--- src/rtl/collatz_step_checker_pkg.sv ---
// Package collatz_pkg: shared state encoding, error codes and the Collatz
// next-value helper for the collatz_step_checker slice.
package collatz_pkg;

  typedef enum logic [2:0] {
    IDLE      = 3'd0,
    WAIT_SEED = 3'd1,
    TRACK     = 3'd2,
    DONE      = 3'd3,
    ERROR     = 3'd4
  } state_e;

  localparam logic [1:0] ERR_NONE     = 2'b00;
  localparam logic [1:0] ERR_MISMATCH = 2'b01;
  localparam logic [1:0] ERR_SEED     = 2'b10;
  localparam logic [1:0] ERR_TIMEOUT  = 2'b11;

  // Returns {overflow, next}. The arithmetic is done two bits wider than any
  // bus up to 32 bits, so 3n+1 never wraps before the overflow test; overflow
  // is set when the result does not fit in 'width' bits.
  function automatic logic [32:0] collatz_next(input logic [31:0] n,
                                               input int unsigned width);
    logic [33:0] wide;
    logic        ovf;
    if (n[0]) begin
      wide = ({2'b00, n} << 1) + {2'b00, n} + 34'd1;
    end else begin
      wide = {2'b00, n >> 1};
    end
    ovf = (wide >> width) != 34'd0;
    return {ovf, wide[31:0]};
  endfunction

endpackage

--- src/rtl/collatz_step_checker_settle_filter.sv ---
// collatz_settle_filter: accepts a bus value once it has been sampled equal
// on SETTLE_CYCLES consecutive clock edges. The accept pulse is combinational
// so the consumer can update its registers on the acceptance edge itself.
module collatz_settle_filter
  import collatz_pkg::*;
#(
  parameter int unsigned WIDTH         = 8,
  parameter int unsigned SETTLE_CYCLES = 4
) (
  input  logic             clk,
  input  logic             rst_n,
  input  logic             clear_i,
  input  logic [WIDTH-1:0] data_i,
  output logic             accept_o,
  output logic [WIDTH-1:0] value_o
);

  localparam int unsigned CW = $clog2(SETTLE_CYCLES + 1);
  localparam logic [CW-1:0] SETTLE_MAX = CW'(SETTLE_CYCLES);

  logic [CW-1:0]    count_q, count_d;
  logic [WIDTH-1:0] sample_q;
  logic             sameSample;

  // A zero count means no valid previous sample, so the first edge after a
  // clear or reset always starts a fresh run of length one.
  assign sameSample = (count_q != '0) && (data_i == sample_q);
  assign value_o    = data_i;

  // Run-length counter: saturates at SETTLE_MAX so a held value pulses once.
  always_comb begin
    count_d  = CW'(1);
    accept_o = 1'b0;
    if (sameSample) begin
      if (count_q == SETTLE_MAX) begin
        count_d = count_q;
      end else begin
        count_d = count_q + CW'(1);
      end
    end
    if ((count_d == SETTLE_MAX) && !(sameSample && (count_q == SETTLE_MAX))) begin
      accept_o = 1'b1;
    end
    if (clear_i) begin
      count_d = '0;
    end
  end

  // Sample register and run-length counter.
  always_ff @(posedge clk or negedge rst_n) begin
    if (!rst_n) begin
      count_q  <= '0;
      sample_q <= '0;
    end else begin
      count_q  <= count_d;
      sample_q <= data_i;
    end
  end

endmodule

--- config.mk ---
export PLATFORM = asap7
export DESIGN_NAME = collatz_settle_filter
export DESIGN_NICKNAME = d
export VERILOG_FILES = /design/src/rtl/collatz_step_checker_pkg.sv /design/src/rtl/collatz_step_checker_settle_filter.sv
export SDC_FILE = /design/constraint.sdc
export NUM_CORES = 1
export LEC_CHECK = 0
export ABC_CLOCK_PERIOD_IN_PS = 210
export BUFFER_PORTS_ARGS = -buffer_cell BUFx2_ASAP7_75t_R
export CAP_MARGIN = 30
export CORE_UTILIZATION = 40
export CORNER = TC
export CTS_BUF_LIST = BUFx4_ASAP7_75t_R BUFx8_ASAP7_75t_R
export DETAILED_ROUTE_END_ITERATION = 7
export GPL_ROUTABILITY_DRIVEN = 0
export PLACE_DENSITY = 0.63
export SYNTH_ARGS = -nofsm -noshare
export SYNTH_HDL_FRONTEND = slang
export SYNTH_SLANG_ARGS = --single-unit
--- constraint.sdc ---
# times in ps, capacitances in fF
create_clock -name clk -period 210 [get_ports clk]
set_input_delay 10.5 -clock clk [delete_from_list [all_inputs] [get_ports clk]]
set_output_delay 10.5 -clock clk [all_outputs]
set_load 1 [all_outputs]
== Word-level counts from Yosys, hierarchy flattened ==
Cells that the tools add are included.
Cells by class
  equality and inequality tests: 3
  add/subtract/negate cells: 1
  mux-type cells: 4
  reduce and logical (&&, ||, !) cells: 5
Operators by type and width (number)
  two-way mux 3 bit: 3
  == test 8 bit: 1
  == test 3 bit, second input constant: 2
  adder 3 x 1 -> 3 bit, second input constant: 1
  logical AND 1 bit: 3
  nonzero test 3 bit: 1
  logical NOT 1 bit: 1
  two-way mux 1 bit: 1
Storage, ports and cells
  bits of input ports: 11
  flip-flop bits (word level): 11
  logic and storage cells: 15
  output and inout port bits: 9

== Logic depth before layout (Yosys ltp) ==
Gate-level depths: netlist of the first run.
  depth after elaboration: 6
  depth in mapped cells: 3

== Least setup slack after synthesis of the first run ==
Ideal clock, no wire load.
  path type: reg-to-reg
  from: register sample_q[4]
  to: register count_q[2]
  clock period less this slack: 193.7 ps
  path buffers: 0
  cell stages (with the launch flop): 4
  data arrival time: 172.0 ps
  data required time: 188.3 ps
  library setup time: 21.7 ps
  setup slack: 16.3 ps
  cell sequence: DFFASRHQNx1 XOR2x2 AND5x1 AND4x2
Between the ends
  cells in the longest elaborated chain, start to end: 4
RTL lines
  from (decl): RTL line collatz_step_checker_settle_filter.sv:22  | logic [WIDTH-1:0] sample_q;
  from (signal assigned): RTL line collatz_step_checker_settle_filter.sv:56  | sample_q <= data_i;
  == test 8 bit: RTL line collatz_step_checker_settle_filter.sv:27  | assign sameSample = (count_q != '0) && (data_i == sample_q);
  logical AND 1 bit: RTL line collatz_step_checker_settle_filter.sv:27
  two-way mux 3 bit: RTL line collatz_step_checker_settle_filter.sv:34  | if (sameSample) begin
  two-way mux 3 bit: RTL line collatz_step_checker_settle_filter.sv:44  | if (clear_i) begin
  via count_d[2]: RTL line collatz_step_checker_settle_filter.sv:21  | logic [CW-1:0] count_q, count_d;
  to (signal assigned): RTL line collatz_step_checker_settle_filter.sv:55  | count_q <= count_d;
  to (decl): RTL line collatz_step_checker_settle_filter.sv:21
The timed path passes the listed nets, and every way through them passes these cells.

== Final worst setup path of the first run ==
  from: register sample_q[1]
  to: output accept_o
Between the ends
  cells in the longest elaborated chain, start to end: 6
  elaborated cells on any way between the ends: 8
  classes of those cells: eq/ne (2); mux (2); reduce/logical (4)
RTL lines
  == test 8 bit (*): RTL line collatz_step_checker_settle_filter.sv:27
  logical AND 1 bit (*): RTL line collatz_step_checker_settle_filter.sv:27
  two-way mux 3 bit / logical AND 1 bit (equally long branches): RTL line collatz_step_checker_settle_filter.sv:34, collatz_step_checker_settle_filter.sv:41
  == test 3 bit / logical NOT 1 bit (equally long branches): RTL line collatz_step_checker_settle_filter.sv:41  | if ((count_d == SETTLE_MAX) && !(sameSample && (count_q == SETTLE_MAX))) begin
  logical AND 1 bit (*): RTL line collatz_step_checker_settle_filter.sv:41
  two-way mux 1 bit (*): RTL line collatz_step_checker_settle_filter.sv:41
  to (decl): RTL line collatz_step_checker_settle_filter.sv:14  | output logic accept_o,
Every way passes the cells marked *; elsewhere a longest branch is shown, timed or not.

==> results.cfg, run 1 <==
[status]
outcome = finished, violations left
failed_checks = negative setup slack

[clock_network]
cts_made_buffers = 3
clkLatencyLatePin_ps = 48
cts_sinks = 11
cts_tree = done
cts-root-to-sink-buffers = 2
cts_max_level = 1
clock-root-buffer = BUFx4_ASAP7_75t_R
path_clk_slew_ps = 15

[floorplan]
die_x_um = 6.81
die_area_um2 = 46.4
floorplan.die.height_um = 6.81
fp.coreArea_um2 = 21.8
floorplan.initialDensity_pct = 42.5
rows = 17
ioPinCount = 20

[timing]
timing.final.crit_period_ps = 257
number_of_pins_exceeding_their_max_slew_limit_in_the_final_report = 0
worst_pin_slew_ps = 53.1
final-setup-viol-count = 1
clock_skew_ps = 1.99
totalNegativeSetupSlack_ps = -47.2
fmaxAchievable_mhz = 3890
report.final.hold_viol_count = 0
layout_worst_path_cycle_share_pct = 122
setup_slack_ps = -47.2
rsz0062_at_grt = yes
max-slew-margin-rel_pct = 83.4

[global_routing]
wire_length_of_the_first_global_routing_pass_um = 268
grt_overflow_total = 0
grt_use_total_pct = 4.80
grt_pass1_vias = 677
grt_start_max_net_pins = 12

[worst_setup_path]
crit_arrival_ps = 247
worstSetupEndpointType = output pin
path_buf_inv = 1
crit_family = simple AND/OR/NAND/NOR gates
cpPeakStageDelay_ps = 63
cp-start-kind = register
cp_slowest_cell = DFFASRHQNx1_ASAP7_75t_R
cp_max_fo = 3
cp.required_ps = 200
cp_cell_sequence = XOR2x2 -> AND4x1 -> AND5x2 -> BUFx3
criticalPathCategory = reg2out

[synth]
synth_seq_area_share_pct = 45.0
synth.cell_area_um2 = 9.27
synth-seq-cells = 11
cell_type_with_the_largest_total_area_after_synthesis = DFFASRHQNx1_ASAP7_75t_R
ys_types = 16
synth_top_cell_area_share_pct = 45.0
synth-main-ff-cell = DFFASRHQNx1_ASAP7_75t_R
ys_warn_count = 1
netlist_top_cells_area = DFFASRHQNx1_ASAP7_75t_R, XNOR2x2_ASAP7_75t_R, XOR2x2_ASAP7_75t_R
synth_most_common_cell = DFFASRHQNx1_ASAP7_75t_R
synthesis.area_per_instance_um2 = 0.178
postSynthCellCount = 52
async_flop_share_pct = 100
synthTopCellsByCount = DFFASRHQNx1_ASAP7_75t_R, BUFx2_ASAP7_75t_R, XNOR2x2_ASAP7_75t_R

[drt]
detail_route.wirelength.m2_um = 59
detail_route.iter0.violations = 0
antenna_left = 0
route.detailed.drc = 0
first_pass_iters = 1
viasPerCell = 4.84
num_vias = 663
post_drt_wl_per_cell_um = 1.14
wl_m3_um = 72
totalWireLength_um = 156
routed_length_on_m4_um = 12

[place]
place.port_buffers = 19
placed_standard_cell_area_um2 = 11.9
sum_of_net_half_perimeters_after_detailed_placement_um = 113

[power]
vdd_ir_drop_max_v = 0.00410
pwr_density_cell_nw_per_um2 = 10300
leakagePower_nw = 9.11

[finish]
stdcell_area_um2 = 13.9
layout-area-overhead-vs-synth_pct = 50.0
design.final.nets = 115
drive_above_1_share_pct = 68.0
layout.filler_cells = 132
antenna_cells = 0

[run]
cap_viol_max_count = 0

[hold_path]
timing.hold.worst.class = in2reg
per-layer routing:
metal	track usage, %	share of wire (%)
M7	0	0
M6	0	0
M5	2.93	7.1
M4	1.81	7.7
M3	8.95	46
M2	10.1	38
power breakdown:
group / internal [mW] / total, mW / leakage [nW] / switching, mW
logic: 0.0236 / 0.0376 / 6.73 / 0.0140
clock network: 0.0340 / 0.0545 / 0.477 / 0.0206
registers: 0.0485 / 0.0509 / 1.90 / 0.00240
total: 0.106 / 0.143 / 9.11 / 0.0370
kinds of logic (layout without fill, tap and decap cells):
logic type,after synthesis,count (layout),synth area share [%]
buffers and inverters,11,52,7.70
AO/OA/AOI/OAI,3,3,4.72
flip-flops,11,11,45.0
other,1,11,0.472
XOR/XNOR,17,17,29.7
AND/OR/NAND/NOR,9,9,12.4
layout make-up:
class                           instances  area [um^2]  area share, %
Tie cell                               11        0.481           3.46
Timing Repair Buffer                   45         3.38           24.3
Clock buffer                            4        0.408           2.94
Sequential cell                        11         4.17           30.0
Inverter                                3        0.131          0.943
Tap cell                               34        0.991           7.13
Multi-Input combinational cell         29         4.34           31.2
worst paths after layout:
check                                 startpoint               endpoint  slack, ps  cells past startpoint
min in group asynchronous                  rst_n  sample_q[0]$_DFF_PN0_          9                      4
max reg2reg                sample_q[7]$_DFF_PN0_   count_q[1]$_DFF_PN0_         12                      3
min                                      clear_i   count_q[1]$_DFF_PN0_          4                      4
max in group asynchronous                  rst_n  sample_q[3]$_DFF_PN0_        185                      4
min reg2reg                sample_q[0]$_DFF_PN0_   count_q[2]$_DFF_PN0_         91                      2
max                        sample_q[1]$_DFF_PN0_               accept_o        -47                      4
sequential cells by signal (all words and copies together) (netlist names):
| register | cells |
|---|---|
| count_q | 3 |
| sample_q | 8 |
worst reg2reg max path, stage by stage (launching register included):
cell and delay (ps):
DFFASRHQNx1_ASAP7_75t_R 65, XOR2x2_ASAP7_75t_R 40, AND4x2_ASAP7_75t_R 38, AND4x2_ASAP7_75t_R 36
metrics by stage:
stage	cells	hold WS (ps)	total power, mW	worst slack [ps]	util (%)
after floorplan	62	-10.7	0.0726	16.3	-
after global placement	112	15.1	0.0827	2.21	54.7
after detailed placement	112	15.3	0.0829	0.913	54.7
after CTS	137	3.65	0.144	-48.2	63.8
after global routing	137	4.37	0.148	-51.5	63.8
final	137	4.43	0.143	-47.2	63.8
timing repair:
action | 4_1_cts | 5_1_grt
setup endpoints to repair | 1 | 1
setup buffers | 1 | 0
resized for setup | 1 | 0
hold buffers | 20 | 0
hold endpoints to repair | 21 | 0
pin swaps | 7 | 0
cloned | 0 | 0
placed cells by master (no fill, tap or decap), drive strengths merged:
master     count
XOR2           9
BUF           49
AND5           2
XNOR2          8
AND4           4
OAI21          1
OR4            2
OR3            1
OA31           1
TIEHI         11
OA21           1
DFFASRHQN     11
INV            3
(Power assumes the default switching activity.)
==> run 2, diff against run 1 <==
--- a/config.mk
+++ b/config.mk
@@ -8,12 +8,12 @@
 export ABC_CLOCK_PERIOD_IN_PS = 210
 export BUFFER_PORTS_ARGS = -buffer_cell BUFx2_ASAP7_75t_R
 export CAP_MARGIN = 30
-export CORE_UTILIZATION = 40
+export CORE_UTILIZATION = 48
 export CORNER = TC
 export CTS_BUF_LIST = BUFx4_ASAP7_75t_R BUFx8_ASAP7_75t_R
 export DETAILED_ROUTE_END_ITERATION = 7
 export GPL_ROUTABILITY_DRIVEN = 0
-export PLACE_DENSITY = 0.63
+export PLACE_DENSITY = 0.73
 export SYNTH_ARGS = -nofsm -noshare
 export SYNTH_HDL_FRONTEND = slang
 export SYNTH_SLANG_ARGS = --single-unit
==> results.cfg, run 2 (same netlist as run 1, synthesis figures left out) <==
[worst_setup_path]
criticalPathCategory = reg2out
cp.required_ps = 200
crit_arrival_ps = 245
worstRegToRegCells = 4
worstSetupEndpointType = output pin
cp_max_fo = 2
cp_cell_sequence = XOR2x2 -> AND4x1 -> AND5x2 -> BUFx3
reg2reg_to = count_q[2]$_DFF_PN0_
cp_slowest_cell = DFFASRHQNx1_ASAP7_75t_R
reg2reg_from = sample_q[2]$_DFF_PN0_
cp-start-kind = register
reg2reg_slack_ps = 0.05
cpPeakStageDelay_ps = 64

[finish]
layout.cells.non_filler = 136
utilization_pct = 80.3
antenna_cells = 0
drive_above_1_share_pct = 68.9
largest_register = sample_q
layout-area-overhead-vs-synth_pct = 51.6
mostFrequentLayoutCell = BUFx2_ASAP7_75t_R
stdcell_area_um2 = 14.1
largest_reg_flops = 8
layout.filler_cells = 74
design.final.nets = 118
reg_top3 = sample_q (8), count_q (3)
layout.cells.most_common_list = BUFx2_ASAP7_75t_R, DFFASRHQNx1_ASAP7_75t_R, TIEHIx1_ASAP7_75t_R

[hold_path]
min_delay_path_depth = 4
holdPathEnd = count_q[1]$_DFF_PN0_
timing.hold.worst.class = in2reg
holdCritStartpoint = clear_i

[clock_network]
cts_tree = done
cts_made_buffers = 3
cts_sinks = 11
cts_max_level = 1
path_clk_slew_ps = 15
cts-root-to-sink-buffers = 2
clkLatencyLatePin_ps = 47
clock-root-buffer = BUFx4_ASAP7_75t_R

[drt]
post_drt_wl_per_cell_um = 1.36
route.detailed.drc = 0
viasPerCell = 5.12
detail_route.iter0.violations = 8
totalWireLength_um = 185
first_pass_iters = 2
antenna_left = 0
num_vias = 696

[timing]
clock_skew_ps = 1.63
totalNegativeSetupSlack_ps = -45.8
fmaxAchievable_mhz = 3910
layout_worst_path_cycle_share_pct = 122
final-setup-viol-count = 1
report.final.hold_viol_count = 0
max-slew-margin-rel_pct = 83.6
setup_slack_ps = -45.8
worst_pin_slew_ps = 52.6
number_of_pins_exceeding_their_max_slew_limit_in_the_final_report = 0
whs_ps = 4.62
rsz0062_at_grt = yes
timing.final.crit_period_ps = 256

[global_routing]
grt_start_max_net_pins = 12
grt_use_m3_pct = 12.2
global_route.peak_usage_layer = M3
grt_pass1_vias = 699
wire_length_of_the_first_global_routing_pass_um = 308
groute.layer.m4.usage_pct = 3.37
grt_overflow_total = 0
grt.m2_usage_pct = 11.5
grt_use_total_pct = 6.09

[floorplan]
rows = 15
fp.coreArea_um2 = 17.5
die_area_um2 = 40.9
floorplan.die.height_um = 6.40
ioPinCount = 20
floorplan.initialDensity_pct = 53.0
die_x_um = 6.40

[place]
sum_of_net_half_perimeters_after_detailed_placement_um = 116
place.port_buffers = 19
numPlacedInstances = 108
placed_standard_cell_area_um2 = 11.8
place_worst_setup_slack_ps = 0.817

[status]
failed_checks = negative setup slack
outcome = finished, violations left

[power]
post-layout-total-power_mw = 0.145
leakagePower_nw = 9.49
comb_power_share_pct = 27.3
pwr_density_cell_nw_per_um2 = 10300
power.share.sequential_pct = 35.2
clockPowerShare_pct = 37.5
vdd_ir_drop_max_v = 0.00431
cellInternalPower_mw = 0.107
power.share.switching_pct = 26.0
p_sw_mw = 0.0376

[run]
cap_viol_max_count = 0
==> run 2: cell count changes in the layout (fill, tap and decap cells not counted) <==
cell | previous run | this run
BUFx3_ASAP7_75t_R | 7 | 10
==> run 2: how the worst max path moves through the flow <==
stage	start	to	slack (ps)	depth (start not counted)
global placement	sample_q[1]$_DFF_PN0_	accept_o	3	4
CTS	sample_q[1]$_DFF_PN0_	accept_o	-44	4
finish	sample_q[2]$_DFF_PN0_	accept_o	-46	4
detailed placement	sample_q[1]$_DFF_PN0_	accept_o	0.8	4
floorplan	sample_q[4]$_DFF_PN0_	count_q[2]$_DFF_PN0_	16	3
global route	sample_q[2]$_DFF_PN0_	accept_o	-50	4
==> run 2: power by group through the flow <==
stage,clock network [mW],registers (mW),logic (mW)
2_1_floorplan,0,0.0520,0.0207
4_1_cts,0.0548,0.0509,0.0385
5_1_grt,0.0575,0.0511,0.0410
6_report,0.0543,0.0510,0.0395
3_5_place_dp,0,0.0520,0.0309
3_3_place_gp,0,0.0518,0.0307
==> run 2: metal layers <==
layer | vias to the layer above | wire (um)
M1 | 259 | -
M2 | 379 | 62
M3 | 44 | 94
M4 | 14 | 18
M5 | 0 | 9
M6 | 0 | 0
M7 | - | 0
==> run 2: cell type report <==
| cell class | instances | area, um^2 | share of cell area [%] |
|---|---|---|---|
| flip-flops and latches | 11 | 4.17 | 29.7 |
| multi-input cells | 29 | 4.34 | 30.9 |
| clock buffers | 4 | 0.408 | 2.90 |
| repair buffers | 48 | 3.65 | 25.9 |
| inverters | 3 | 0.131 | 0.934 |
| well taps | 30 | 0.875 | 6.22 |
| tie cells | 11 | 0.481 | 3.42 |
==> run 2: worst max-delay path: cells and delay by family (launching register included) <==
| kind | cells | cell delay, ps |
|---|---|---|
| flops | 1 | 64 |
| xor+xnor | 1 | 38 |
| buf+inv | 1 | 18 |
| simple gates | 2 | 78 |
==> run 2: timing repair <==
action	4_1_cts	5_1_grt
setup buffers	3	2
gates resized for setup	1	0
endpoints found under the hold margin	21	0
hold buffers	20	0
endpoints found under the setup margin	1	3
pin swaps	6	1
==> run 3, diff against run 2 <==
--- a/config.mk
+++ b/config.mk
@@ -5,15 +5,15 @@
 export SDC_FILE = /design/constraint.sdc
 export NUM_CORES = 1
 export LEC_CHECK = 0
+export ABC_AREA = 1
 export ABC_CLOCK_PERIOD_IN_PS = 210
 export BUFFER_PORTS_ARGS = -buffer_cell BUFx2_ASAP7_75t_R
-export CAP_MARGIN = 30
 export CORE_UTILIZATION = 48
 export CORNER = TC
 export CTS_BUF_LIST = BUFx4_ASAP7_75t_R BUFx8_ASAP7_75t_R
 export DETAILED_ROUTE_END_ITERATION = 7
 export GPL_ROUTABILITY_DRIVEN = 0
-export PLACE_DENSITY = 0.73
+export PLACE_DENSITY = 0.74
 export SYNTH_ARGS = -nofsm -noshare
 export SYNTH_HDL_FRONTEND = slang
 export SYNTH_SLANG_ARGS = --single-unit
==> results.cfg, run 3 <==
[status]
outcome = finished, violations left
failed_checks = negative setup slack

[power]
power.share.sequential_pct = 36.6
pwr_density_cell_nw_per_um2 = 10900
vdd_ir_drop_max_v = 0.00276
clockPowerShare_pct = 39.7
leakagePower_nw = 8.18
cellInternalPower_mw = 0.100
p_sw_mw = 0.0365
power.share.switching_pct = 26.7
comb_power_share_pct = 23.7

[worst_setup_path]
cp-start-kind = register
cp_slowest_cell = DFFASRHQNx1_ASAP7_75t_R
crit_arrival_ps = 213
critPathMostFrequentCell = NAND2x2_ASAP7_75t_R
cp_cell_sequence = XOR2x2 -> NAND2x2 -> NOR2x2 -> NAND2x2 -> NOR2x1 -> BUFx3
cpPeakStageDelay_ps = 58
crit_family = flip-flops
path_buf_inv = 1
criticalPathCategory = reg2out
worstSetupEndpointType = output pin
cp_max_fo = 2
cp.required_ps = 200

[drt]
detail_route.iter0.violations = 8
num_vias = 525
viasPerCell = 4.27
antenna_left = 0
first_pass_iters = 2
totalWireLength_um = 122
post_drt_wl_per_cell_um = 0.992
route.detailed.drc = 0

[place]
place.port_buffers = 19
sum_of_net_half_perimeters_after_detailed_placement_um = 92.9
place_worst_setup_slack_ps = 30.2
numPlacedInstances = 97
placed_standard_cell_area_um2 = 10.5

[floorplan]
fp.coreArea_um2 = 16.6
die_area_um2 = 38.1
die_x_um = 6.18
floorplan.die.height_um = 6.18
ioPinCount = 20
rows = 15
floorplan.initialDensity_pct = 50.4

[timing]
final-setup-viol-count = 1
fmaxAchievable_mhz = 4470
number_of_pins_exceeding_their_max_slew_limit_in_the_final_report = 0
clock_skew_ps = 1.71
worst_pin_slew_ps = 49.5
rsz0062_at_grt = yes
max-slew-margin-rel_pct = 84.5
report.final.hold_viol_count = 0
layout_worst_path_cycle_share_pct = 106
setup_slack_ps = -13.5
timing.final.crit_period_ps = 224

[global_routing]
grt_start_max_net_pins = 12
wire_length_of_the_first_global_routing_pass_um = 226
grt_use_total_pct = 5.29
grt_pass1_vias = 598
grt_overflow_total = 0

[clock_network]
clkLatencyLatePin_ps = 48
cts_sinks = 11
cts-root-to-sink-buffers = 2
clock-root-buffer = BUFx4_ASAP7_75t_R
path_clk_slew_ps = 16
cts_made_buffers = 3
cts_max_level = 1
cts_tree = done

[synth]
synth-main-ff-cell = DFFASRHQNx1_ASAP7_75t_R
synth.cell_area_um2 = 8.37
synth_most_common_cell = DFFASRHQNx1_ASAP7_75t_R
synthesis.area_per_instance_um2 = 0.182
netlist_top_cells_area = DFFASRHQNx1_ASAP7_75t_R, XOR2x2_ASAP7_75t_R, NAND2x2_ASAP7_75t_R
ys_types = 14
synth_top_cell_area_share_pct = 49.8
async_flop_share_pct = 100
postSynthCellCount = 46
ys_warn_count = 1
cell_type_with_the_largest_total_area_after_synthesis = DFFASRHQNx1_ASAP7_75t_R
synthTopCellsByCount = DFFASRHQNx1_ASAP7_75t_R, XOR2x2_ASAP7_75t_R, BUFx2_ASAP7_75t_R
synth_seq_area_share_pct = 49.8
synth-seq-cells = 11

[finish]
largest_register = sample_q
stdcell_area_um2 = 12.5
largest_reg_flops = 8
drive_above_1_share_pct = 67.7
reg_top3 = sample_q (8), count_q (3)
antenna_cells = 0
layout-area-overhead-vs-synth_pct = 49.6
layout.cells.most_common_list = BUFx2_ASAP7_75t_R, DFFASRHQNx1_ASAP7_75t_R, TIEHIx1_ASAP7_75t_R
mostFrequentLayoutCell = BUFx2_ASAP7_75t_R
layout.cells.non_filler = 123
design.final.nets = 105
utilization_pct = 75.4

[hold_path]
timing.hold.worst.class = in2reg

[run]
cap_viol_max_count = 0
==> run 3: routing by layer <==
metal | global-route usage [%] | wire length [um] | up-vias
M1 | - | - | 214
M2 | 8.52 | 36 | 264
M3 | 9.63 | 59 | 31
M4 | 3.75 | 13 | 16
M5 | 4.68 | 12 | 0
M6 | 0 | 0 | 0
M7 | 0 | 0 | -
==> run 3: power by group through the flow <==
stage	combinational, mW	clock [mW]	sequential [mW]
global placement	0.0258	0	0.0509
global route	0.0340	0.0576	0.0500
CTS	0.0325	0.0548	0.0500
floorplan	0.0192	0	0.0509
detailed placement	0.0260	0	0.0510
finish	0.0324	0.0543	0.0499
==> run 3: kinds of logic (layout without fill, tap and decap cells) <==
kind of cell	Yosys count	count (layout)	share of synthesized area [%]
AO/OA/AOI/OAI	2	2	2.79
flip-flops	11	11	49.8
AND/OR/NAND/NOR	13	13	20.2
other	1	11	0.523
buffers and inverters	9	46	7.49
XOR/XNOR	10	10	19.2
==> run 3: through the flow <==
step	power (mW)	hold slack, ps	setup TNS (ps)
floorplan	0.0700	-10.7	0
global placement	0.0767	14.5	0
detailed placement	0.0770	14.6	0
CTS	0.137	1.54	-15.1
global route	0.142	0.685	-20.9
finish	0.137	1.68	-13.5
==> run 3: final timing paths <==
kind                       slack [ps]                  start                    end  depth (start not counted)
max                               -14  sample_q[5]$_DFF_PN0_               accept_o                          6
min                                 2              data_i[4]  sample_q[4]$_DFF_PN0_                          3
max reg2reg                        25  sample_q[0]$_DFF_PN0_   count_q[2]$_DFF_PN0_                          6
min reg2reg                        78   count_q[0]$_DFF_PN0_   count_q[0]$_DFF_PN0_                          2
max in group asynchronous         185                  rst_n   count_q[2]$_DFF_PN0_                          4
min in group asynchronous           8                  rst_n   count_q[1]$_DFF_PN0_                          4
==> run 3: cell type report <==
class	instances	area, um^2
clock buffer	4	0.408
fill	80	4.10
inverter	1	0.0437
multi-input combinational	25	3.53
sequential	11	4.17
tap	30	0.875
tie	11	0.481
timing repair buffer	41	3.02
==> run 3: worst register-to-register path, stage by stage (launching register included) <==
cell	delay [ps]
DFFASRHQNx1_ASAP7_75t_R	59
XOR2x2_ASAP7_75t_R	41
NAND2x2_ASAP7_75t_R	11
NOR2x2_ASAP7_75t_R	13
NAND2x2_ASAP7_75t_R	11
BUFx3_ASAP7_75t_R	22
NOR3x1_ASAP7_75t_R	11
==> run 3: what timing repair did <==
item	CTS	global route
endpoints found under the hold margin	22	0
setup buffers	1	0
hold buffers	21	0
pin swaps	8	9
resized for setup	1	0
endpoints found under the setup margin	1	1
